The PDK used here is IHP SG13G2 with a modified .lib file: the timing, capacitance and power values were changed, while the .lef, .gds and wire RC files are unchanged. All results below are for the modified .lib, and differ from what the original PDK gives.

`src/rtl/stump_seq_alu.sv`:
```
// ---------------------------------------------------------------------------
// stump_seq_alu
// Registered, parametrised Stump ALU with an iterative shift-add multiplier.
// Single-cycle operations complete on the edge that accepts them. MUL runs
// WIDTH iterations before it completes. Result and flags are registered and
// hold their value until the next completion.
//
// Ports
//   clk        system clock, all state on the rising edge
//   rst        synchronous active-high reset
//   start      operation request, accepted when ready=1
//   func       000 ADD, 001 ADC, 010 SUB, 011 SBC, 100 AND, 101 OR,
//              110 MUL, 111 ADDR
//   operand_A  first operand
//   operand_B  second operand
//   c_in       carry (ADC) or borrow (SBC) input
//   csh        shifter carry, becomes C for AND/OR
//   flags_we   update the flag register when the operation completes
//   ready      a start will be accepted this cycle
//   busy       a multiply is iterating
//   done       one-cycle pulse: result/flags_out were just updated
//   result     registered result
//   flags_out  registered {N,Z,V,C}
// ---------------------------------------------------------------------------
module stump_seq_alu #(
    parameter int WIDTH = 16,
    parameter int CNT_W = $clog2(WIDTH) + 1
) (
    input  logic             clk,
    input  logic             rst,
    input  logic             start,
    input  logic [2:0]       func,
    input  logic [WIDTH-1:0] operand_A,
    input  logic [WIDTH-1:0] operand_B,
    input  logic             c_in,
    input  logic             csh,
    input  logic             flags_we,
    output logic             ready,
    output logic             busy,
    output logic             done,
    output logic [WIDTH-1:0] result,
    output logic [3:0]       flags_out
);

    localparam logic [2:0] F_ADD  = 3'b000;
    localparam logic [2:0] F_ADC  = 3'b001;
    localparam logic [2:0] F_SUB  = 3'b010;
    localparam logic [2:0] F_SBC  = 3'b011;
    localparam logic [2:0] F_AND  = 3'b100;
    localparam logic [2:0] F_OR   = 3'b101;
    localparam logic [2:0] F_MUL  = 3'b110;
    localparam logic [2:0] F_ADDR = 3'b111;

    typedef enum logic [1:0] {S_IDLE, S_MULT, S_DONE} state_t;

    state_t state, state_nxt;

    // Iterative multiplier state; no reset needed, it is reloaded on accept.
    logic [2*WIDTH-1:0] acc_p0, mcand_p0, acc_nxt;
    logic [WIDTH-1:0]   mplier_p0;
    logic [CNT_W-1:0]   count_p0;
    logic               fwe_p0;

    logic               accept;
    logic               mul_last;
    logic [WIDTH+3:0]   eval;
    logic [3:0]         mul_flags;

    // Single-cycle evaluation: returns {result, N, Z, V, C}.
    function automatic logic [WIDTH+3:0] alu_eval(
        input logic [2:0]       f,
        input logic [WIDTH-1:0] a,
        input logic [WIDTH-1:0] b,
        input logic             ci,
        input logic             cs
    );
        logic [WIDTH:0]   sum;
        logic [WIDTH-1:0] r;
        logic             v;
        logic             c;
        sum = '0;
        r   = '0;
        v   = 1'b0;
        c   = 1'b0;
        case (f)
            F_ADD, F_ADC: begin
                sum = {1'b0, a} + {1'b0, b} + {{WIDTH{1'b0}}, (f == F_ADC) & ci};
                r   = sum[WIDTH-1:0];
                c   = sum[WIDTH];
                v   = (a[WIDTH-1] == b[WIDTH-1]) && (r[WIDTH-1] != a[WIDTH-1]);
            end
            F_SUB, F_SBC: begin
                // SUB adds 1, SBC adds ~c_in: c_in acts as a borrow.
                sum = {1'b0, a} + {1'b0, ~b} + {{WIDTH{1'b0}}, (f == F_SUB) | ~ci};
                r   = sum[WIDTH-1:0];
                c   = sum[WIDTH];
                v   = (a[WIDTH-1] != b[WIDTH-1]) && (r[WIDTH-1] != a[WIDTH-1]);
            end
            F_AND: begin
                r = a & b;
                c = cs;
            end
            F_OR: begin
                r = a | b;
                c = cs;
            end
            F_ADDR: r = a + b;
            default: r = '0;
        endcase
        return {r, r[WIDTH-1], (r == '0), v, c};
    endfunction

    assign accept   = start && ready;
    assign mul_last = (state == S_MULT) && (count_p0 == CNT_W'(1));
    assign eval     = alu_eval(func, operand_A, operand_B, c_in, csh);
    assign acc_nxt  = acc_p0 + (mplier_p0[0] ? mcand_p0 : '0);
    // V flags a product that did not fit in WIDTH bits.
    assign mul_flags = {acc_nxt[WIDTH-1], (acc_nxt[WIDTH-1:0] == '0),
                        (acc_nxt[2*WIDTH-1:WIDTH] != '0), 1'b0};

    // ---- FSM state register ----
    always_ff @(posedge clk) begin
        if (rst) state <= S_IDLE;
        else     state <= state_nxt;
    end

    always_comb begin
        state_nxt = state;
        case (state)
            S_IDLE, S_DONE: begin
                if (accept) state_nxt = (func == F_MUL) ? S_MULT : S_DONE;
                else        state_nxt = S_IDLE;
            end
            S_MULT: if (mul_last) state_nxt = S_DONE;
            default: state_nxt = S_IDLE;
        endcase
    end

    always_comb begin
        ready = (state != S_MULT);
        busy  = (state == S_MULT);
        done  = (state == S_DONE);
    end

    // ---- Multiplier iteration (loaded on accept, stepped in MULT) ----
    always_ff @(posedge clk) begin
        if (accept) begin
            fwe_p0    <= flags_we;
            acc_p0    <= '0;
            mcand_p0  <= {{WIDTH{1'b0}}, operand_A};
            mplier_p0 <= operand_B;
            count_p0  <= CNT_W'(WIDTH);
        end else if (state == S_MULT) begin
            acc_p0    <= acc_nxt;
            mcand_p0  <= mcand_p0 << 1;
            mplier_p0 <= mplier_p0 >> 1;
            count_p0  <= count_p0 - CNT_W'(1);
        end
    end

    // ---- Completion registers: result and flags ----
    always_ff @(posedge clk) begin
        if (rst) begin
            result    <= '0;
            flags_out <= '0;
        end else if (accept && (func != F_MUL)) begin
            result <= eval[WIDTH+3:4];
            if (flags_we && (func != F_ADDR)) flags_out <= eval[3:0];
        end else if (mul_last) begin
            result <= acc_nxt[WIDTH-1:0];
            if (fwe_p0) flags_out <= mul_flags;
        end
    end

endmodule
```
`config.mk`:
```
export PLATFORM = ihp-sg13g2
export DESIGN_NAME = stump_seq_alu
export DESIGN_NICKNAME = d
export VERILOG_FILES = /design/src/rtl/stump_seq_alu.sv
export SDC_FILE = /design/constraint.sdc
export NUM_CORES = 1
export LEC_CHECK = 0
export ABC_AREA = 0
export BUFFER_PORTS_ARGS = -buffer_cell sg13g2_buf_1
export CAP_MARGIN = 20
export CELL_PAD_IN_SITES_DETAIL_PLACEMENT = 1
export CELL_PAD_IN_SITES_GLOBAL_PLACEMENT = 1
export CORE_UTILIZATION = 49
export CTS_BUF_LIST = sg13g2_buf_16
export CTS_CLUSTER_DIAMETER = 40
export DETAILED_ROUTE_END_ITERATION = 8
export GPL_TIMING_DRIVEN = 0
export LIB_FILES = /design/modified/sg13g2_stdcell_typ_1p20V_25C.lib
export PLACE_DENSITY = 0.89
export SLEW_MARGIN = 30
export SYNTH_ARGS = -nofsm -noshare
export SYNTH_HDL_FRONTEND = slang
export SYNTH_SLANG_ARGS = --single-unit
```
`constraint.sdc`:
```
create_clock -name clk -period 6.5 [get_ports clk]
set_clock_uncertainty 0.1 [all_clocks]
set_input_delay 1.3 -clock clk [delete_from_list [all_inputs] [get_ports clk]]
set_output_delay 1.3 -clock clk [all_outputs]
set_load 0.005 [all_outputs]
```
`ihp-sg13g2_excerpts/config.mk`:
```
# Excerpt of ihp-sg13g2/config.mk
# A value set with ?= is a default, which the design's own settings replace.
export DONT_USE_CELLS += \
sg13g2_lgcp_1 \
sg13g2_sighold \
sg13g2_slgcp_1 \
sg13g2_dfrbp_2
export CORE_MARGIN ?= 17.5
export PLACE_DENSITY ?= 0.65
export MIN_ROUTING_LAYER    ?= Metal2
export MAX_ROUTING_LAYER    ?= Metal5
```
`ihp-sg13g2_excerpts/tech.lef`:
```
# Excerpt of ihp-sg13g2/lef/sg13g2_tech.lef
LAYER Metal2
  TYPE ROUTING ;
  DIRECTION VERTICAL ;
  PITCH 0.48 ;
  WIDTH 0.20 ;
END Metal2
LAYER Metal3
  TYPE ROUTING ;
  DIRECTION HORIZONTAL ;
  PITCH 0.42 ;
  WIDTH 0.20 ;
END Metal3
LAYER Metal4
  TYPE ROUTING ;
  DIRECTION VERTICAL ;
  PITCH 0.48 ;
  WIDTH 0.20 ;
END Metal4
LAYER Metal5
  TYPE ROUTING ;
  DIRECTION HORIZONTAL ;
  PITCH 0.42 ;
  WIDTH 0.20 ;
END Metal5
# Excerpt of ihp-sg13g2/lef/sg13g2_stdcell.lef
SITE CoreSite
  CLASS CORE ;
  SIZE 0.48 BY 3.78 ;
END CoreSite
```
`ihp-sg13g2_excerpts/setRC.tcl`:
```
# Excerpt of ihp-sg13g2/setRC.tcl
# kohm/um and pF/um, for estimates until the routed wires are extracted.
set_layer_rc -layer Metal2 -resistance 2.53519E-03 -capacitance 1.69121E-04
set_layer_rc -layer Metal3 -resistance 1.54329E-03 -capacitance 1.82832E-04
set_layer_rc -layer Metal4 -resistance 6.31424E-04 -capacitance 1.66454E-04
set_layer_rc -layer Metal5 -resistance 6.84051E-04 -capacitance 8.57431E-05
set_wire_rc -signal -resistance 2.07259E-03 -capacitance 1.73072E-04
set_wire_rc -clock -resistance 2.48603E-03 -capacitance 1.44812E-04
```
`ihp-sg13g2_excerpts/modified/cells.lib`:
```
/* Modified .lib (not the original IHP SG13G2 values) */
/* An excerpt, not the whole library; the values are the modified ones that the flow read. It holds,
   for a selection of cell families, the type with the most instances after synthesis (run 1). Some
   cells of the worst setup path after layout (run 1) are included. Some of that path's arcs have
   their delay table, with only the index points near the path's slews and loads. Of an arc's
   conditions, only those that set its delay on the path are kept. Further tables are examples, with
   their first few index points only. Other cells, attributes and tables are omitted. */
/* /design/modified/sg13g2_stdcell_typ_1p20V_25C.lib (modified) */
library (sg13g2_stdcell_typ_1p20V_25C) {
  delay_model : table_lookup;
  capacitive_load_unit (1,pf);
  leakage_power_unit : "1pW";
  time_unit : "1ns";
  voltage_unit : "1V";
  nom_voltage : 1.2;
  power_lut_template (POWER_7x7ds1) {
    variable_1 : input_transition_time;
    variable_2 : total_output_net_capacitance;
  }
  lu_table_template (TIMING_DELAY_7x7ds1) {
    variable_1 : input_net_transition;
    variable_2 : total_output_net_capacitance;
  }
  power_lut_template (passive_POWER_7x1ds1) {
    variable_1 : input_transition_time;
  }
  cell (sg13g2_a21oi_1) {
    area : 9.072;
    cell_leakage_power : 90.4368;
    pin (Y) {
      direction : "output";
      function : "!((A1*A2)+B1)";
      max_capacitance : 0.3;
    }
    pin (A1) {
      direction : "input";
      capacitance : 0.00298378;
      rise_capacitance : 0.00295606;
      fall_capacitance : 0.0030115;
    }
    pin (A2) {
      direction : "input";
      capacitance : 0.003019;
      rise_capacitance : 0.00306486;
      fall_capacitance : 0.00297313;
    }
    pin (B1) {
      direction : "input";
      capacitance : 0.00284951;
      rise_capacitance : 0.00291931;
      fall_capacitance : 0.00277971;
    }
  }
  cell (sg13g2_a221oi_1) {
    area : 14.5152;
    pin (Y) {
      direction : "output";
      function : "!((A1*A2)+(B1*B2)+C1)";
      max_capacitance : 0.3;
      timing () {
        related_pin : "A2";
        timing_sense : negative_unate;
        timing_type : combinational;
        when : "(A1 * B1 * !B2 * !C1)";
        cell_rise (TIMING_DELAY_7x7ds1) {
          index_1 ("0.0186, 0.0966, 0.174, 0.3294");
          index_2 ("0.001, 0.0234, 0.039");
          values ( \
            "0.212332, 0.569719, 0.815361", \
            "0.26651, 0.626147, 0.87216", \
            "0.303315, 0.668067, 0.914472", \
            "0.358406, 0.743815, 0.993105" \
          );
        }
      }
    }
    pin (A1) {
      direction : "input";
      capacitance : 0.00293688;
      rise_capacitance : 0.00291184;
      fall_capacitance : 0.00296193;
    }
    pin (A2) {
      direction : "input";
      capacitance : 0.00297245;
      rise_capacitance : 0.00302025;
      fall_capacitance : 0.00292465;
    }
    pin (B1) {
      direction : "input";
      capacitance : 0.00289528;
      rise_capacitance : 0.00288705;
      fall_capacitance : 0.00290352;
    }
    pin (B2) {
      direction : "input";
      capacitance : 0.00299038;
      rise_capacitance : 0.0030544;
      fall_capacitance : 0.00292638;
    }
    pin (C1) {
      direction : "input";
      capacitance : 0.00282734;
      rise_capacitance : 0.00290404;
      fall_capacitance : 0.00275065;
    }
  }
  cell (sg13g2_and2_1) {
    area : 9.072;
    cell_leakage_power : 70.1811;
    pin (X) {
      direction : "output";
      function : "(A*B)";
      max_capacitance : 0.3;
      timing () {
        related_pin : "A";
        timing_sense : positive_unate;
        timing_type : combinational;
        cell_fall (TIMING_DELAY_7x7ds1) {
          index_1 ("0.0186, 0.0966");
          index_2 ("0.001, 0.0234");
          values ( \
            "0.0704756, 0.140372", \
            "0.112422, 0.184061" \
          );
        }
      }
    }
    pin (A) {
      direction : "input";
      capacitance : 0.00269511;
      rise_capacitance : 0.00269703;
      fall_capacitance : 0.00269318;
    }
    pin (B) {
      direction : "input";
      capacitance : 0.00268829;
      rise_capacitance : 0.00274487;
      fall_capacitance : 0.0026317;
    }
  }
  cell (sg13g2_buf_1) {
    area : 7.2576;
    cell_leakage_power : 84.9441;
    pin (X) {
      direction : "output";
      function : "A";
      max_capacitance : 0.3;
    }
    pin (A) {
      direction : "input";
      capacitance : 0.00219549;
      rise_capacitance : 0.00222395;
      fall_capacitance : 0.00216703;
    }
  }
  cell (sg13g2_buf_8) {
    area : 23.5872;
    pin (X) {
      direction : "output";
      function : "A";
      max_capacitance : 2.4;
      timing () {
        related_pin : "A";
        timing_sense : positive_unate;
        timing_type : combinational;
        cell_fall (TIMING_DELAY_7x7ds1) {
          index_1 ("0.0186, 0.0966");
          index_2 ("0.001, 0.1872");
          values ( \
            "0.105278, 0.214735", \
            "0.167331, 0.278808" \
          );
        }
      }
    }
    pin (A) {
      direction : "input";
      capacitance : 0.00830881;
      rise_capacitance : 0.00844758;
      fall_capacitance : 0.00817004;
    }
  }
  cell (sg13g2_dfrbpq_1) {
    area : 48.9888;
    cell_leakage_power : 433.939;
    pin (Q) {
      direction : "output";
      function : "IQ";
      max_capacitance : 0.3;
      timing () {
        related_pin : "CLK";
        timing_sense : non_unate;
        timing_type : rising_edge;
        cell_rise (TIMING_DELAY_7x7ds1) {
          index_1 ("0.0186, 0.0966, 0.174");
          index_2 ("0.001, 0.0234, 0.039");
          values ( \
            "0.193827, 0.274729, 0.328441", \
            "0.240415, 0.32203, 0.375886", \
            "0.272244, 0.35371, 0.407552" \
          );
        }
      }
    }
    pin (CLK) {
      direction : "input";
      capacitance : 0.00288047;
      rise_capacitance : 0.00308812;
      fall_capacitance : 0.0026382;
      internal_power () {
        rise_power (passive_POWER_7x1ds1) {
          index_1 ("0.0186, 0.0966");
          values ( \
            "0.0118201, 0.0114067" \
          );
        }
      }
    }
    pin (D) {
      direction : "input";
      capacitance : 0.0014764;
      rise_capacitance : 0.00146591;
      fall_capacitance : 0.00148691;
    }
    pin (RESET_B) {
      direction : "input";
      capacitance : 0.00529013;
      rise_capacitance : 0.00530045;
      fall_capacitance : 0.00528152;
    }
    ff (IQ,IQN) {
      clear : "RESET_B'";
      clocked_on : "CLK";
      next_state : "D";
    }
  }
  cell (sg13g2_inv_1) {
    area : 5.4432;
    cell_leakage_power : 41.5821;
    pin (Y) {
      direction : "output";
      function : "!(A)";
      max_capacitance : 0.3;
      timing () {
        related_pin : "A";
        timing_sense : negative_unate;
        timing_type : combinational;
        cell_rise (TIMING_DELAY_7x7ds1) {
          index_1 ("0.0186, 0.0966, 0.174");
          index_2 ("0.001, 0.0234, 0.039");
          values ( \
            "0.0392786, 0.162153, 0.244742", \
            "0.0760818, 0.243294, 0.329173", \
            "0.0944673, 0.307567, 0.403463" \
          );
        }
      }
    }
    pin (A) {
      direction : "input";
      capacitance : 0.00324022;
      rise_capacitance : 0.0032987;
      fall_capacitance : 0.00318175;
    }
  }
  cell (sg13g2_mux2_1) {
    area : 18.144;
    cell_leakage_power : 133.023;
    pin (X) {
      direction : "output";
      function : "(!S*A0)+(S*A1)";
      max_capacitance : 0.3;
      timing () {
        related_pin : "A0";
        timing_sense : positive_unate;
        timing_type : combinational;
        cell_rise (TIMING_DELAY_7x7ds1) {
          index_1 ("0.0186, 0.0966");
          index_2 ("0.001, 0.0234");
          values ( \
            "0.102647, 0.1944", \
            "0.148788, 0.240974" \
          );
        }
      }
    }
    pin (A0) {
      direction : "input";
      capacitance : 0.00300299;
      rise_capacitance : 0.00304885;
      fall_capacitance : 0.00295713;
    }
    pin (A1) {
      direction : "input";
      capacitance : 0.00311538;
      rise_capacitance : 0.00316105;
      fall_capacitance : 0.00306971;
    }
    pin (S) {
      direction : "input";
      capacitance : 0.00545433;
      rise_capacitance : 0.00550432;
      fall_capacitance : 0.00540435;
    }
  }
  cell (sg13g2_nand2_1) {
    area : 7.2576;
    cell_leakage_power : 56.8719;
    pin (Y) {
      direction : "output";
      function : "!(A*B)";
      max_capacitance : 0.3;
      internal_power () {
        related_pin : "B";
        rise_power (POWER_7x7ds1) {
          index_1 ("0.0186, 0.0966, 0.174");
          index_2 ("0.001, 0.0234, 0.039");
          values ( \
            "0.00145779, 0.00156805, 0.00154961", \
            "0.00134379, 0.00146632, 0.0014702", \
            "0.00143073, 0.00142023, 0.00144797" \
          );
        }
      }
    }
    pin (A) {
      direction : "input";
      capacitance : 0.0026262;
      rise_capacitance : 0.00266415;
      fall_capacitance : 0.00258824;
    }
    pin (B) {
      direction : "input";
      capacitance : 0.00271009;
      rise_capacitance : 0.00281739;
      fall_capacitance : 0.00260278;
    }
  }
  cell (sg13g2_nand3_1) {
    area : 9.072;
    pin (Y) {
      direction : "output";
      function : "!(A*B*C)";
      max_capacitance : 0.3;
      timing () {
        related_pin : "B";
        timing_sense : negative_unate;
        timing_type : combinational;
        cell_rise (TIMING_DELAY_7x7ds1) {
          index_1 ("0.0186, 0.0966");
          index_2 ("0.001, 0.0234, 0.039");
          values ( \
            "0.0428289, 0.134988, 0.197812", \
            "0.0827182, 0.197813, 0.262334" \
          );
        }
      }
    }
    pin (A) {
      direction : "input";
      capacitance : 0.00262059;
      rise_capacitance : 0.00265332;
      fall_capacitance : 0.00258786;
    }
    pin (B) {
      direction : "input";
      capacitance : 0.00273864;
      rise_capacitance : 0.00283457;
      fall_capacitance : 0.0026427;
    }
    pin (C) {
      direction : "input";
      capacitance : 0.00271104;
      rise_capacitance : 0.00282123;
      fall_capacitance : 0.00260086;
    }
  }
  cell (sg13g2_nor2_1) {
    area : 7.2576;
    cell_leakage_power : 35.6571;
    pin (Y) {
      direction : "output";
      function : "!(A+B)";
      max_capacitance : 0.3;
    }
    pin (A) {
      direction : "input";
      capacitance : 0.00310149;
      rise_capacitance : 0.00307242;
      fall_capacitance : 0.00313056;
    }
    pin (B) {
      direction : "input";
      capacitance : 0.00297744;
      rise_capacitance : 0.00305263;
      fall_capacitance : 0.00290225;
    }
  }
  cell (sg13g2_nor4_2) {
    area : 21.7728;
    pin (Y) {
      direction : "output";
      function : "!(A+B+C+D)";
      max_capacitance : 0.6;
      timing () {
        related_pin : "B";
        timing_sense : negative_unate;
        timing_type : combinational;
        cell_rise (TIMING_DELAY_7x7ds1) {
          index_1 ("0.174, 0.3294");
          index_2 ("0.001, 0.0468");
          values ( \
            "0.180906, 0.523553", \
            "0.208663, 0.572677" \
          );
        }
      }
    }
    pin (A) {
      direction : "input";
      capacitance : 0.00587406;
      rise_capacitance : 0.0058062;
      fall_capacitance : 0.00594191;
    }
    pin (B) {
      direction : "input";
      capacitance : 0.0058315;
      rise_capacitance : 0.00581381;
      fall_capacitance : 0.00584919;
    }
    pin (C) {
      direction : "input";
      capacitance : 0.0057855;
      rise_capacitance : 0.00581415;
      fall_capacitance : 0.00575685;
    }
    pin (D) {
      direction : "input";
      capacitance : 0.00564465;
      rise_capacitance : 0.00583305;
      fall_capacitance : 0.00545625;
    }
  }
  cell (sg13g2_o21ai_1) {
    area : 9.072;
    cell_leakage_power : 92.4472;
    pin (Y) {
      direction : "output";
      function : "!((A1+A2)*B1)";
      max_capacitance : 0.3;
      timing () {
        related_pin : "A1";
        timing_sense : negative_unate;
        timing_type : combinational;
        cell_rise (TIMING_DELAY_7x7ds1) {
          index_1 ("0.0186, 0.0966, 0.174");
          index_2 ("0.001, 0.0234, 0.039");
          values ( \
            "0.0748625, 0.250462, 0.370702", \
            "0.10679, 0.286756, 0.407313", \
            "0.12755, 0.317817, 0.438815" \
          );
        }
      }
      internal_power () {
        related_pin : "B1";
        rise_power (POWER_7x7ds1) {
          index_1 ("0.0186, 0.0966");
          index_2 ("0.001, 0.0234");
          values ( \
            "0.00139817, 0.00182217", \
            "0.00127155, 0.00162731" \
          );
        }
      }
    }
    pin (A1) {
      direction : "input";
      capacitance : 0.00333783;
      rise_capacitance : 0.00342954;
      fall_capacitance : 0.00324613;
    }
    pin (A2) {
      direction : "input";
      capacitance : 0.00330719;
      rise_capacitance : 0.00349226;
      fall_capacitance : 0.00312212;
    }
    pin (B1) {
      direction : "input";
      capacitance : 0.00317753;
      rise_capacitance : 0.00326662;
      fall_capacitance : 0.00308844;
    }
  }
  cell (sg13g2_or2_1) {
    area : 9.072;
    cell_leakage_power : 51.7028;
    pin (X) {
      direction : "output";
      function : "(A+B)";
      max_capacitance : 0.3;
    }
    pin (A) {
      direction : "input";
      capacitance : 0.00241938;
      rise_capacitance : 0.00241011;
      fall_capacitance : 0.00242863;
    }
    pin (B) {
      direction : "input";
      capacitance : 0.00225118;
      rise_capacitance : 0.00230198;
      fall_capacitance : 0.00220036;
    }
  }
  cell (sg13g2_or3_2) {
    area : 14.5152;
    pin (X) {
      direction : "output";
      function : "(A+B+C)";
      max_capacitance : 0.6;
      timing () {
        related_pin : "B";
        timing_sense : positive_unate;
        timing_type : combinational;
        cell_rise (TIMING_DELAY_7x7ds1) {
          index_1 ("0.3294, 0.6408, 1.263");
          index_2 ("0.001, 0.0468");
          values ( \
            "0.36865, 0.527207", \
            "0.491393, 0.667318", \
            "0.660383, 0.870478" \
          );
        }
      }
    }
    pin (A) {
      direction : "input";
      capacitance : 0.00253398;
      rise_capacitance : 0.0025421;
      fall_capacitance : 0.00252584;
    }
    pin (B) {
      direction : "input";
      capacitance : 0.00247111;
      rise_capacitance : 0.0025052;
      fall_capacitance : 0.00243701;
    }
    pin (C) {
      direction : "input";
      capacitance : 0.00234878;
      rise_capacitance : 0.0024451;
      fall_capacitance : 0.00225245;
    }
  }
  cell (sg13g2_tiehi) {
    area : 7.2576;
    cell_leakage_power : 43.5496;
    pin (L_HI) {
      direction : "output";
      function : "1";
    }
  }
  cell (sg13g2_xnor2_1) {
    area : 14.5152;
    cell_leakage_power : 83.7498;
    pin (Y) {
      direction : "output";
      function : "!(A^B)";
      max_capacitance : 0.3;
      timing () {
        related_pin : "A";
        timing_sense : non_unate;
        timing_type : combinational;
        cell_rise (TIMING_DELAY_7x7ds1) {
          index_1 ("0.0186, 0.0966");
          index_2 ("0.001, 0.0234, 0.039");
          values ( \
            "0.0930173, 0.31877, 0.472553", \
            "0.140114, 0.373777, 0.528183" \
          );
        }
      }
    }
    pin (A) {
      direction : "input";
      capacitance : 0.00545314;
      rise_capacitance : 0.00548533;
      fall_capacitance : 0.00542094;
    }
    pin (B) {
      direction : "input";
      capacitance : 0.00493566;
      rise_capacitance : 0.00495632;
      fall_capacitance : 0.004915;
    }
  }
}
```
# results with the modified .lib
; ---- The excerpt's cells in the synthesized netlist (run 1)
[synth_cell_usage]
columns = cell, count, total_area_um2
row1 = o21ai_1, 225, 2041.2
row2 = nand2_1, 190, 1378.9
row3 = buf_1, 158, 1146.7
row4 = nor2_1, 144, 1045.1
row5 = a21oi_1, 127, 1152.1
row6 = dfrbpq_1, 108, 5290.8
row7 = inv_1, 60, 326.6
row8 = nand3_1, 59, 535.2
row9 = a221oi_1, 49, 711.2
row10 = xnor2_1, 48, 696.7
row11 = and2_1, 37, 335.7
row12 = mux2_1, 33, 598.8
row13 = or2_1, 29, 263.1
row14 = buf_8, 8, 188.7
row15 = nor4_2, 3, 65.3
row16 = or3_2, 1, 14.5
row17 = tiehi, 1, 7.3
row18 = other types (19), 462, 5180.3
row19 = total, 1742, 20978.3

; ---- Worst setup path after layout (run 1), arc by arc
; Extracted parasitics: loads include the wires, and delays are computed at the effective capacitance, not at the whole load.
[layout_path_start]
kind = input to register
input_arrival_ns = 1.3000
[layout_path_arcs]
columns = cell, arc, edge_in_out, wire_delay_in_ns, in_slew_ns, load_pF, arc_delay_ns
row1 = buf_16, A->X, fall->fall, 0.0002, 0.0004, 0.0286, 0.0990
row2 = buf_1, A->X, fall->fall, 0.0003, 0.0344, 0.0579, 0.3194
row3 = nor2b_1, B_N->Y, fall->fall, 0.0014, 0.3058, 0.0116, 0.2013
row4 = buf_8, A->X, fall->fall, 0.0002, 0.0657, 0.0309, 0.1604
row5 = a221oi_1, A2->Y, fall->rise, 0.0004, 0.0466, 0.0156, 0.4652
row6 = or3_2, B->X, rise->rise, 0.0001, 0.4690, 0.0169, 0.4812
row7 = nand4_1, A->Y, rise->fall, 0.0004, 0.1184, 0.0169, 0.3235
row8 = a221oi_1, A2->Y, fall->rise, 0.0003, 0.3168, 0.0066, 0.4499
row9 = buf_2, A->X, rise->rise, 0.0001, 0.2928, 0.0190, 0.2910
row10 = or3_1, A->X, rise->rise, 0.0006, 0.0956, 0.0045, 0.2277
row11 = buf_4, A->X, rise->rise, 0.0000, 0.0728, 0.0261, 0.2013
row12 = a221oi_1, B1->Y, rise->fall, 0.0004, 0.0723, 0.0040, 0.1456
row13 = buf_4, A->X, fall->fall, 0.0000, 0.1990, 0.0174, 0.2374
row14 = nand3b_1, A_N->Y, fall->fall, 0.0002, 0.0581, 0.0052, 0.1708
row15 = buf_4, A->X, fall->fall, 0.0001, 0.1111, 0.0167, 0.1929
row16 = and2_1, A->X, fall->fall, 0.0002, 0.0505, 0.0032, 0.0946
row17 = buf_2, A->X, fall->fall, 0.0000, 0.0318, 0.0137, 0.1407
row18 = nand3_1, B->Y, fall->rise, 0.0001, 0.0556, 0.0038, 0.0747
row19 = nand4_1, B->Y, rise->fall, 0.0000, 0.1133, 0.0169, 0.3381
row20 = nor4_2, B->Y, fall->rise, 0.0003, 0.3150, 0.0038, 0.2284
row21 = a21o_1, A2->X, rise->rise, 0.0000, 0.1714, 0.0035, 0.2676
[layout_path_end]
arrival_time_ns = 6.4161
t_required_ns = 6.6388
setup_slack_ns = 0.2227

# results with the modified .lib
==> results.json, run 1 <==
{
  "final.min_clock_period_ns": 6.28,
  "ant_diodes": 0,
  "top_count_cell_post_synth": "sg13g2_o21ai_1",
  "floorplan.initialDensity_pct": 49.8,
  "cts_tree": "done",
  "clk-insertion-delay-late_ns": 0.39,
  "drv_fanout": 1,
  "start_to_end_type_of_the_worst_setup_path": "in2reg",
  "synth-seq-area-share_pct": 25.2,
  "grt_start_max_net_pins": 17,
  "drv_cap": 0,
  "irDropWorstVdd_v": 0.00239,
  "area_delta_synth_final_pct": 13.3,
  "cts-buffers-inserted": 17,
  "synth_top_cells_by_area": "sg13g2_dfrbpq_1 25%, sg13g2_o21ai_1 9.7%, sg13g2_nand2_1 6.6%",
  "syn-cell-area_um2": 21000,
  "synth_commonest_cells": "225 x sg13g2_o21ai_1, 190 x sg13g2_nand2_1, 158 x sg13g2_buf_1, 144 x sg13g2_nor2_1, 127 x sg13g2_a21oi_1",
  "detailed_route_via_count": 14000,
  "max-clock-path-buffers": 2,
  "dominantRegCellSynth": "sg13g2_dfrbpq_1",
  "post_layout_nonfiller_instances": 2032,
  "share_of_the_clock_period_used_by_the_worst_path_after_layout_pct": 96.6,
  "dp.cells": 2001,
  "post_layout_total_power_uw": 2010,
  "synth_warnings": 1,
  "yosysTopAreaCellShare_pct": 25.2,
  "worst_ep_required_time_ns": 6.64,
  "floorplan.rows": 54,
  "grt_util_all_layers_pct": 14.9,
  "slowest_delay_ns": 0.48,
  "coreArea_um2": 42100,
  "report.final.setup_viol": 0,
  "drt-total-wl_um": 66800,
  "yosysTopAreaCell": "sg13g2_dfrbpq_1",
  "route.antenna.remaining_nets": 0,
  "detail_route.first_pass.iterations": 5,
  "crit_family": "simple AND/OR/NAND/NOR gates",
  "nets": 2071,
  "seqPwrFrac_pct": 50.7,
  "floorplan.die.width_um": 242,
  "netlist_instances": 1742,
  "combPwrFrac_pct": 22.7,
  "detailedRoute.firstIterationViolations": 1270,
  "fillCellCount": 3237,
  "timing.critical_path.to_type": "flop",
  "syn_area_per_cell_um2": 12.0,
  "power_share_of_the_clock_group_pct": 26.5,
  "achievable-frequency_mhz": 159,
  "cts.sinks": 108,
  "relSlewSlack_pct": 75.4,
  "n_tap_cell": 0,
  "grt_antenna_before_repair": 0,
  "final_max_slew_viol_count": 0,
  "first_pass_grt_wire_length_um": 99200,
  "cts_root_buffer": "sg13g2_buf_16",
  "gp_congestion": 0.501,
  "final_layout_size_suffix_gt1_share_pct": 5.46,
  "synth_cell_types": 36,
  "p_switching_uw": 512,
  "power.static_leakage_uw": 0.753,
  "critical_path.n_buffers_inverters": 8,
  "kind_of_launch_point_of_the_worst_setup_path": "input pin",
  "critPathMaxFanout": 8,
  "ys_seq_elements": 108,
  "cts-hold-fix-buffers": 0,
  "cts_htree_levels": 4,
  "slowest_stage": "sg13g2_or3_2",
  "grt.overflow.total": 0,
  "cell_internal_pwr_uw": 1500,
  "detail_route.wl_per_cell_um": 32.9,
  "cp_data_arrival_time_ns": 6.42,
  "finalHoldViolations": 0,
  "tightest_slew_ns": 0.617,
  "violations": "fanout limit",
  "timing.critical_path.cells": "buf_16, buf_1, nor2b_1, buf_8, a221oi_1, or3_2, nand4_1, a221oi_1, buf_2, or3_1, buf_4, a221oi_1, buf_4, nand3b_1, buf_4, and2_1, buf_2, nand3_1, nand4_1, nor4_2, a21o_1",
  "route.detailed.vias_per_inst": 6.91,
  "cts.clk_slew.worst_paths_ns": 0.05,
  "power-per-cell-area_nw_per_um2": 84.5,
  "top_level_ports": 64,
  "status": "complete, but fails checks",
  "place.detailed.hpwl_um": 54300,
  "die_area_um2": 58500,
  "die_h_um": 242,
  "count_of_input_and_output_buffers": 29,
  "drt_drc_violations_left": 0,
  "p_sw_share_pct": 25.5,
  "vias_in_the_first_global_route": 13200,
  "worst_hold_path_type": "reg2reg"
}
[repair_timing]
action                                  in CTS  in global routing
pin swaps                                    2                  6
resized for setup                            8                  4
endpoints found under the setup margin      17                  5
setup buffers                                1                  9
[cells by family after synthesis]
group / after synthesis / synth area share, %
flip-flops: 108 / 25.2
AO/OA/AOI/OAI: 492 / 23.8
buffers and inverters: 296 / 11.7
XOR/XNOR: 84 / 5.81
AND/OR/NAND/NOR: 728 / 30.6
other: 1 / 0.0346
multiplexers: 33 / 2.85
[cell usage in the layout (no fill, tap or decap)]
| cell type | n |
|---|---|
| sg13g2_o21ai_1 | 225 |
| sg13g2_or3_2 | 1 |
| sg13g2_a221oi_1 | 49 |
| sg13g2_buf_4 | 26 |
| sg13g2_a21oi_2 | 1 |
| sg13g2_or3_1 | 6 |
| sg13g2_nor2b_1 | 57 |
| sg13g2_inv_2 | 1 |
| sg13g2_and2_1 | 37 |
| sg13g2_or2_1 | 29 |
| sg13g2_a21oi_1 | 127 |
| sg13g2_nor2_1 | 144 |
| sg13g2_nand2_1 | 190 |
| sg13g2_or4_1 | 8 |
| sg13g2_buf_8 | 8 |
| sg13g2_nand4_1 | 19 |
| sg13g2_nor4_1 | 23 |
| sg13g2_dfrbpq_1 | 108 |
| sg13g2_nand3b_1 | 34 |
| sg13g2_and3_1 | 20 |
| sg13g2_a21o_1 | 47 |
| sg13g2_buf_16 | 18 |
| sg13g2_a22oi_1 | 43 |
| sg13g2_buf_1 | 310 |
| sg13g2_inv_4 | 2 |
| sg13g2_nor3_1 | 45 |
| sg13g2_xor2_1 | 36 |
| sg13g2_inv_1 | 64 |
| sg13g2_nand3_1 | 59 |
| sg13g2_nand2b_1 | 45 |
| sg13g2_mux2_1 | 33 |
| sg13g2_nor4_2 | 4 |
| sg13g2_buf_2 | 50 |
| sg13g2_and4_1 | 7 |
| sg13g2_tiehi | 108 |
| sg13g2_xnor2_1 | 48 |
[power groups by stage]
stage	combinational [µW]	sequential [µW]	clock, µW
finish	456	1020	533
global route	495	1020	561
CTS	443	1020	539
detailed placement	438	1030	0
global placement	401	1030	0
floorplan	295	1030	0
[area by class of cell]
cell class                 count  area, µm²  area share [%]
multi-input combinational   1337      13200            55.7
clock inverter                 4       21.8          0.0916
timing repair buffer         162       1210            5.09
tie                          108        784            3.30
sequential                   108       5290            22.3
inverter                      63        356            1.50
clock buffer                  17        771            3.24
buffer                       233       2100            8.85
[registers in the layout (all words and copies together) (netlist names)]
| signal | flops |
|---|---|
| acc_p0 | 32 |
| mcand_p0 | 32 |
| mplier_p0 | 16 |
| result | 16 |
| count_p0 | 5 |
| flags_out | 4 |
| state | 2 |
| fwe_p0 | 1 |
[path summary, 6_finish.rpt]
kind,startpoint,endpoint,slack [ns],cells past startpoint
max,func[1],flags_out[2]$_SDFFE_PP0P_,0.22,21
min,mplier_p0[10]$_DFFE_PP_,mplier_p0[9]$_DFFE_PP_,0.28,2
max reg2reg,mplier_p0[0]$_DFFE_PP_,flags_out[2]$_SDFFE_PP0P_,0.26,22
min reg2reg,mplier_p0[10]$_DFFE_PP_,mplier_p0[9]$_DFFE_PP_,0.28,2
[worst min-delay path, stage by stage, from the launching register on]
cell,delay (ns)
sg13g2_dfrbpq_1,0.23
sg13g2_nand2_1,0.06
sg13g2_o21ai_1,0.05
[routing by layer]
| metal | global-route usage, % | wire [µm] |
|---|---|---|
| Metal3 | 19.6 | 25100 |
| Metal5 | 0 | 106 |
| Metal2 | 39.8 | 33100 |
| Metal4 | 2.82 | 8460 |
[through the flow]
stage | utilization [%] | TNS (ns) | worst slack (ns) | hold slack, ns | area, µm²
5_1_grt | 56.4 | -0.0561 | -0.0561 | 0.306 | 23800
3_5_place_dp | 54.3 | -6.33 | -1.19 | 0.258 | 22900
6_report | 56.4 | 0 | 0.223 | 0.278 | 23800
2_1_floorplan | - | 0 | 1.12 | 0.233 | 21800
4_1_cts | 56.2 | 0 | 0.0767 | 0.277 | 23700
3_3_place_gp | 52.1 | 0 | 0.337 | 0.238 | 22000
Note: power is estimated with default switching activity, not from simulation.
==> run 2: changes to the inputs <==
--- a/config.mk
+++ b/config.mk
@@ -12,5 +12,5 @@
 export CELL_PAD_IN_SITES_GLOBAL_PLACEMENT = 1
+export CORE_MARGIN = 20
 export CORE_UTILIZATION = 49
 export CTS_BUF_LIST = sg13g2_buf_16
-export CTS_CLUSTER_DIAMETER = 40
 export DETAILED_ROUTE_END_ITERATION = 8
==> constraint.sdc (replaced) <==
create_clock -name clk -period 6.5 [get_ports clk]
set_clock_uncertainty 0.1 [all_clocks]
set_input_delay 0.975 -clock clk [delete_from_list [all_inputs] [get_ports clk]]
set_output_delay 0.975 -clock clk [all_outputs]
set_load 0.005 [all_outputs]
# results with the modified .lib
==> results.json, run 2 (synthesis results as in run 1) <==
{
  "top_level_ports": 64,
  "final_max_slew_viol_count": 0,
  "timing.critical_path.mode_cell": "sg13g2_buf_2",
  "gp_congestion": 0.502,
  "crit_family": "buffers and inverters",
  "slowest_delay_ns": 0.32,
  "coreArea_um2": 42100,
  "cts.clk_slew.worst_paths_ns": 0.05,
  "die_h_um": 247,
  "timing.rr.start": "mplier_p0[0]$_DFFE_PP_",
  "reg2regPathDepth": 22,
  "grt_start_max_net_pins": 17,
  "first_pass_grt_wire_length_um": 99500,
  "max-clock-path-buffers": 2,
  "floorplan.initialDensity_pct": 49.8,
  "hold_start": "mplier_p0[11]$_DFFE_PP_",
  "worst_ep_required_time_ns": 6.64,
  "worst_r2r_endpoint": "flags_out[2]$_SDFFE_PP0P_",
  "cts.sinks": 108,
  "n_tap_cell": 0,
  "tightest_slew_ns": 0.702,
  "timing.critical_path.cells": "buf_2, buf_4, buf_2, buf_2, buf_2, buf_2, buf_2, buf_4, buf_2, buf_4, buf_2, buf_4, buf_4, buf_2, buf_2, buf_2, nand3_1, xnor2_1, a21oi_1, nand4_1, a21oi_1, a21o_1",
  "largest_registers": "acc_p0 (32), mcand_p0 (32)",
  "worst_setup_path_startpoint": "mplier_p0[0]$_DFFE_PP_",
  "commonest_non_fill_non_tap_cells_in_the_layout": "303 x sg13g2_buf_1, 225 x sg13g2_o21ai_1, 190 x sg13g2_nand2_1",
  "dp.cells": 2001,
  "rrSetupSlack_ns": 0.34,
  "report.final.setup_viol": 0,
  "count_of_input_and_output_buffers": 29,
  "cts_tree": "done",
  "critical_path.n_buffers_inverters": 16,
  "final_layout_size_suffix_gt1_share_pct": 5.39,
  "relSlewSlack_pct": 72.0,
  "ant_diodes": 0,
  "worst_hold_path_type": "reg2reg",
  "cts_root_buffer": "sg13g2_buf_16",
  "kind_of_launch_point_of_the_worst_setup_path": "flop",
  "drt_drc_violations_left": 0,
  "detail_route.first_pass.iterations": 5,
  "detail_route.wl_per_cell_um": 33.0,
  "critPathMaxFanout": 8,
  "finalHoldViolations": 0,
  "hold-path-endpoint": "mplier_p0[10]$_DFFE_PP_",
  "fin_tns_setup_ns": 0,
  "cp_data_arrival_time_ns": 6.30,
  "grt_setup_unrepaired": "no",
  "grt.overflow.total": 0,
  "drt-total-wl_um": 66700,
  "die_area_um2": 61000,
  "grt_antenna_before_repair": 0,
  "floorplan.die.width_um": 247,
  "grt_util_all_layers_pct": 14.2,
  "most_common_cell_after_layout_fill_and_taps_aside": "sg13g2_buf_1",
  "start_to_end_type_of_the_worst_setup_path": "reg2reg",
  "clk-insertion-delay-late_ns": 0.40,
  "post-route-util_pct": 56.3,
  "holdPathStages": 2,
  "place.detailed.hpwl_um": 53800,
  "drv_cap": 0,
  "vias_in_the_first_global_route": 13200,
  "timing.critical_path.to_type": "flop",
  "slowest_stage": "sg13g2_buf_2",
  "floorplan.rows": 54,
  "cts_htree_levels": 4,
  "status": "complete, but fails checks",
  "achievable-frequency_mhz": 162,
  "post_layout_total_power_uw": 2010,
  "power-per-cell-area_nw_per_um2": 84.8,
  "route.antenna.remaining_nets": 0,
  "share_of_the_clock_period_used_by_the_worst_path_after_layout_pct": 94.8,
  "area_delta_synth_final_pct": 13.0,
  "cts-buffers-inserted": 17,
  "nets": 2062,
  "detailedRoute.firstIterationViolations": 1106,
  "irDropWorstVdd_v": 0.00171,
  "violations": "fanout limit",
  "power.static_leakage_uw": 0.759,
  "hold-worst-slack_ns": 0.272,
  "drv_fanout": 1,
  "route.detailed.vias_per_inst": 6.91,
  "final.min_clock_period_ns": 6.16,
  "detailed_route_via_count": 14000,
  "post_layout_nonfiller_instances": 2023
}
run 2: metrics by stage:
stage	cell area (µm²)	worst slack, ns
floorplan	21800	1.45
global placement	22000	0.669
detailed placement	22900	-1.19
CTS	23700	0.120
global route	23700	0.0259
finish	23700	0.340
run 2: report_power, final:
group / switching (µW) / internal, µW
clock network: 212 / 325
registers: 15.0 / 1010
logic: 287 / 165
run 2: worst max path at each step:
stage | end | depth (start not counted) | slack, ns
finish | flags_out[2]$_SDFFE_PP0P_ | 22 | 0.34
global route | flags_out[2]$_SDFFE_PP0P_ | 22 | 0.03
CTS | flags_out[2]$_SDFFE_PP0P_ | 22 | 0.12
detailed placement | flags_out[2]$_SDFFE_PP0P_ | 22 | -1.19
global placement | flags_out[2]$_SDFFE_PP0P_ | 19 | 0.67
floorplan | flags_out[2]$_SDFFE_PP0P_ | 18 | 1.45
run 2: tightest hold or removal path, cell delays in order (launching register included):
cell	delay (ns)
sg13g2_dfrbpq_1	0.23
sg13g2_nand2_1	0.05
sg13g2_o21ai_1	0.05
run 2: final cells by class:
class,instances,area [µm²]
tie cells,108,784
plain buffers,233,2100
fillers,3214,18400
flip-flops and latches,108,5290
multi-input cells,1337,13200
clock inverters,4,21.8
inverters,63,356
repair buffers,153,1140
clock buffers,17,771
run 2: routing by layer:
layer / part of all wire, % / track usage (%) / vias up / wire, µm
Metal1: - / - / 6505 / -
Metal5: 0.045 / 0 / - / 30
Metal2: 50 / 38.2 / 6600 / 33600
Metal4: 12 / 2.15 / 6 / 7800
Metal3: 38 / 19.0 / 861 / 25300
run 2: repair_timing:
action	CTS	global route
pin swaps	2	0
gates resized for setup	9	3
setup buffers	1	0
hold buffers	0	0
setup endpoints to repair	17	3
==> run 3: changes to the inputs <==
Settings changed: CORE_ASPECT_RATIO set to 0.5.
# results with the modified .lib
==> results.json, run 3 (synthesis results as in run 1) <==
{
  "vias_in_the_first_global_route": 13200,
  "timing.critical_path.mode_cell": "sg13g2_buf_2",
  "wirelength_metal2_um": 32100,
  "violations": "fanout limit",
  "dp.cells": 2001,
  "route.antenna.remaining_nets": 0,
  "detail_route.first_pass.iterations": 5,
  "route.detailed.vias_per_inst": 6.71,
  "grt_start_max_net_pins": 17,
  "share_of_the_clock_period_used_by_the_worst_path_after_layout_pct": 95.6,
  "cts.clk_slew.worst_paths_ns": 0.05,
  "power-per-cell-area_nw_per_um2": 84.9,
  "critPathMaxFanout": 8,
  "post_layout_nonfiller_instances": 2024,
  "floorplan.initialDensity_pct": 51.3,
  "slowest_delay_ns": 0.38,
  "first_pass_grt_wire_length_um": 98800,
  "coreArea_um2": 40900,
  "route.metal3.wl_um": 28800,
  "drt_drc_violations_left": 0,
  "clk-insertion-delay-late_ns": 0.40,
  "fin_tns_setup_ns": 0,
  "die_h_um": 186,
  "critical_path.n_buffers_inverters": 16,
  "start_to_end_type_of_the_worst_setup_path": "reg2reg",
  "top_level_ports": 64,
  "fillCellCount": 3138,
  "grt_setup_unrepaired": "no",
  "cts_root_buffer": "sg13g2_buf_16",
  "ant_diodes": 0,
  "hold-worst-slack_ns": 0.275,
  "report.final.setup_viol": 0,
  "grt.overflow.total": 0,
  "timing.critical_path.to_type": "flop",
  "floorplan.die.width_um": 333,
  "power.static_leakage_uw": 0.696,
  "timing.critical_path.cells": "buf_2, buf_4, buf_2, buf_2, buf_2, buf_2, buf_2, buf_4, buf_2, buf_4, buf_2, buf_4, buf_4, buf_4, buf_2, buf_2, o21ai_1, a22oi_1, xnor2_1, nand4_1, a21oi_1, a21o_1",
  "max-clock-path-buffers": 2,
  "largest_registers": "acc_p0 (32), mcand_p0 (32)",
  "cts_htree_levels": 4,
  "count_of_input_and_output_buffers": 29,
  "tightest_slew_ns": 0.731,
  "worst_ep_required_time_ns": 6.65,
  "commonest_non_fill_non_tap_cells_in_the_layout": "304 x sg13g2_buf_1, 225 x sg13g2_o21ai_1, 190 x sg13g2_nand2_1",
  "wl_metal4_um": 4630,
  "nets": 2063,
  "grt_antenna_before_repair": 0,
  "post_layout_total_power_uw": 2020,
  "detailed_route_via_count": 13600,
  "final_max_slew_viol_count": 0,
  "final_layout_size_suffix_gt1_share_pct": 5.43,
  "relSlewSlack_pct": 70.9,
  "detail_route.wl_per_cell_um": 32.4,
  "crit_family": "buffers and inverters",
  "detailedRoute.firstIterationViolations": 953,
  "drv_fanout": 1,
  "final.min_clock_period_ns": 6.21,
  "n_tap_cell": 0,
  "drt-total-wl_um": 65600,
  "cts-buffers-inserted": 17,
  "grt_util_all_layers_pct": 13.7,
  "most_common_cell_after_layout_fill_and_taps_aside": "sg13g2_buf_1",
  "irDropWorstVdd_v": 0.00150,
  "gp_congestion": 0.500,
  "die_area_um2": 62000,
  "kind_of_launch_point_of_the_worst_setup_path": "flop",
  "slowest_stage": "sg13g2_xnor2_1",
  "drv_cap": 0,
  "cts.sinks": 108,
  "floorplan.rows": 37,
  "finalHoldViolations": 0,
  "cts_tree": "done",
  "worst_hold_path_type": "reg2reg",
  "place.detailed.hpwl_um": 52300,
  "cp_data_arrival_time_ns": 6.36,
  "achievable-frequency_mhz": 161,
  "status": "complete, but fails checks",
  "area_delta_synth_final_pct": 13.1
}
-- run 3: final timing paths --
check                         startpoint                   endpoint  slack, ns  depth (start not counted)
setup reg to reg  mplier_p0[0]$_DFFE_PP_  flags_out[2]$_SDFFE_PP0P_       0.29                         22
setup / recovery  mplier_p0[0]$_DFFE_PP_  flags_out[2]$_SDFFE_PP0P_       0.29                         22
hold reg to reg   mplier_p0[8]$_DFFE_PP_     mplier_p0[7]$_DFFE_PP_       0.27                          2
hold / removal    mplier_p0[8]$_DFFE_PP_     mplier_p0[7]$_DFFE_PP_       0.27                          2
-- run 3: worst min-delay path: stages (launching register included) --
cell	delay (ns)
sg13g2_dfrbpq_1	0.23
sg13g2_nand2_1	0.06
sg13g2_o21ai_1	0.05
-- run 3: stage by stage --
| stage | worst slack [ns] | instance area (µm²) | util, % |
|---|---|---|---|
| 6_report | 0.286 | 23700 | 58.0 |
| 5_1_grt | 0.0725 | 23700 | 58.0 |
| 4_1_cts | 0.0704 | 23700 | 58.0 |
| 3_5_place_dp | -1.42 | 22900 | 55.9 |
| 3_3_place_gp | 0.667 | 22000 | 53.7 |
| 2_1_floorplan | 1.45 | 21800 | - |
-- run 3: what timing repair did --
action                                  CTS  global route
gates resized for setup                  10             5
endpoints found under the setup margin   15             4
hold buffers                              0             0
setup buffers                             2             0
pin swaps                                 2             1
-- run 3: final cells by class --
class	instances	area, µm²	area share, %
Multi-Input combinational cell	1337	13200	55.8
Sequential cell	108	5290	22.3
Buffer	233	2100	8.87
Timing Repair Buffer	154	1160	4.89
Tie cell	108	784	3.30
Clock buffer	17	771	3.25
Inverter	63	356	1.50
Clock inverter	4	21.8	0.0918
-- run 3: report_power, final --
part	total [µW]	internal, µW	switching, µW
clock network	536	325	211
registers	1020	1010	13.5
logic	460	166	293
total	2020	1500	518
-- run 3: routing by layer --
metal / track usage, % / up-vias / share of wire [%]
Metal1: - / 6502 / -
Metal2: 34.7 / 6419 / 49
Metal3: 21.0 / 642 / 44
Metal4: 1.06 / 8 / 7.1
Metal5: 0 / - / 0.070
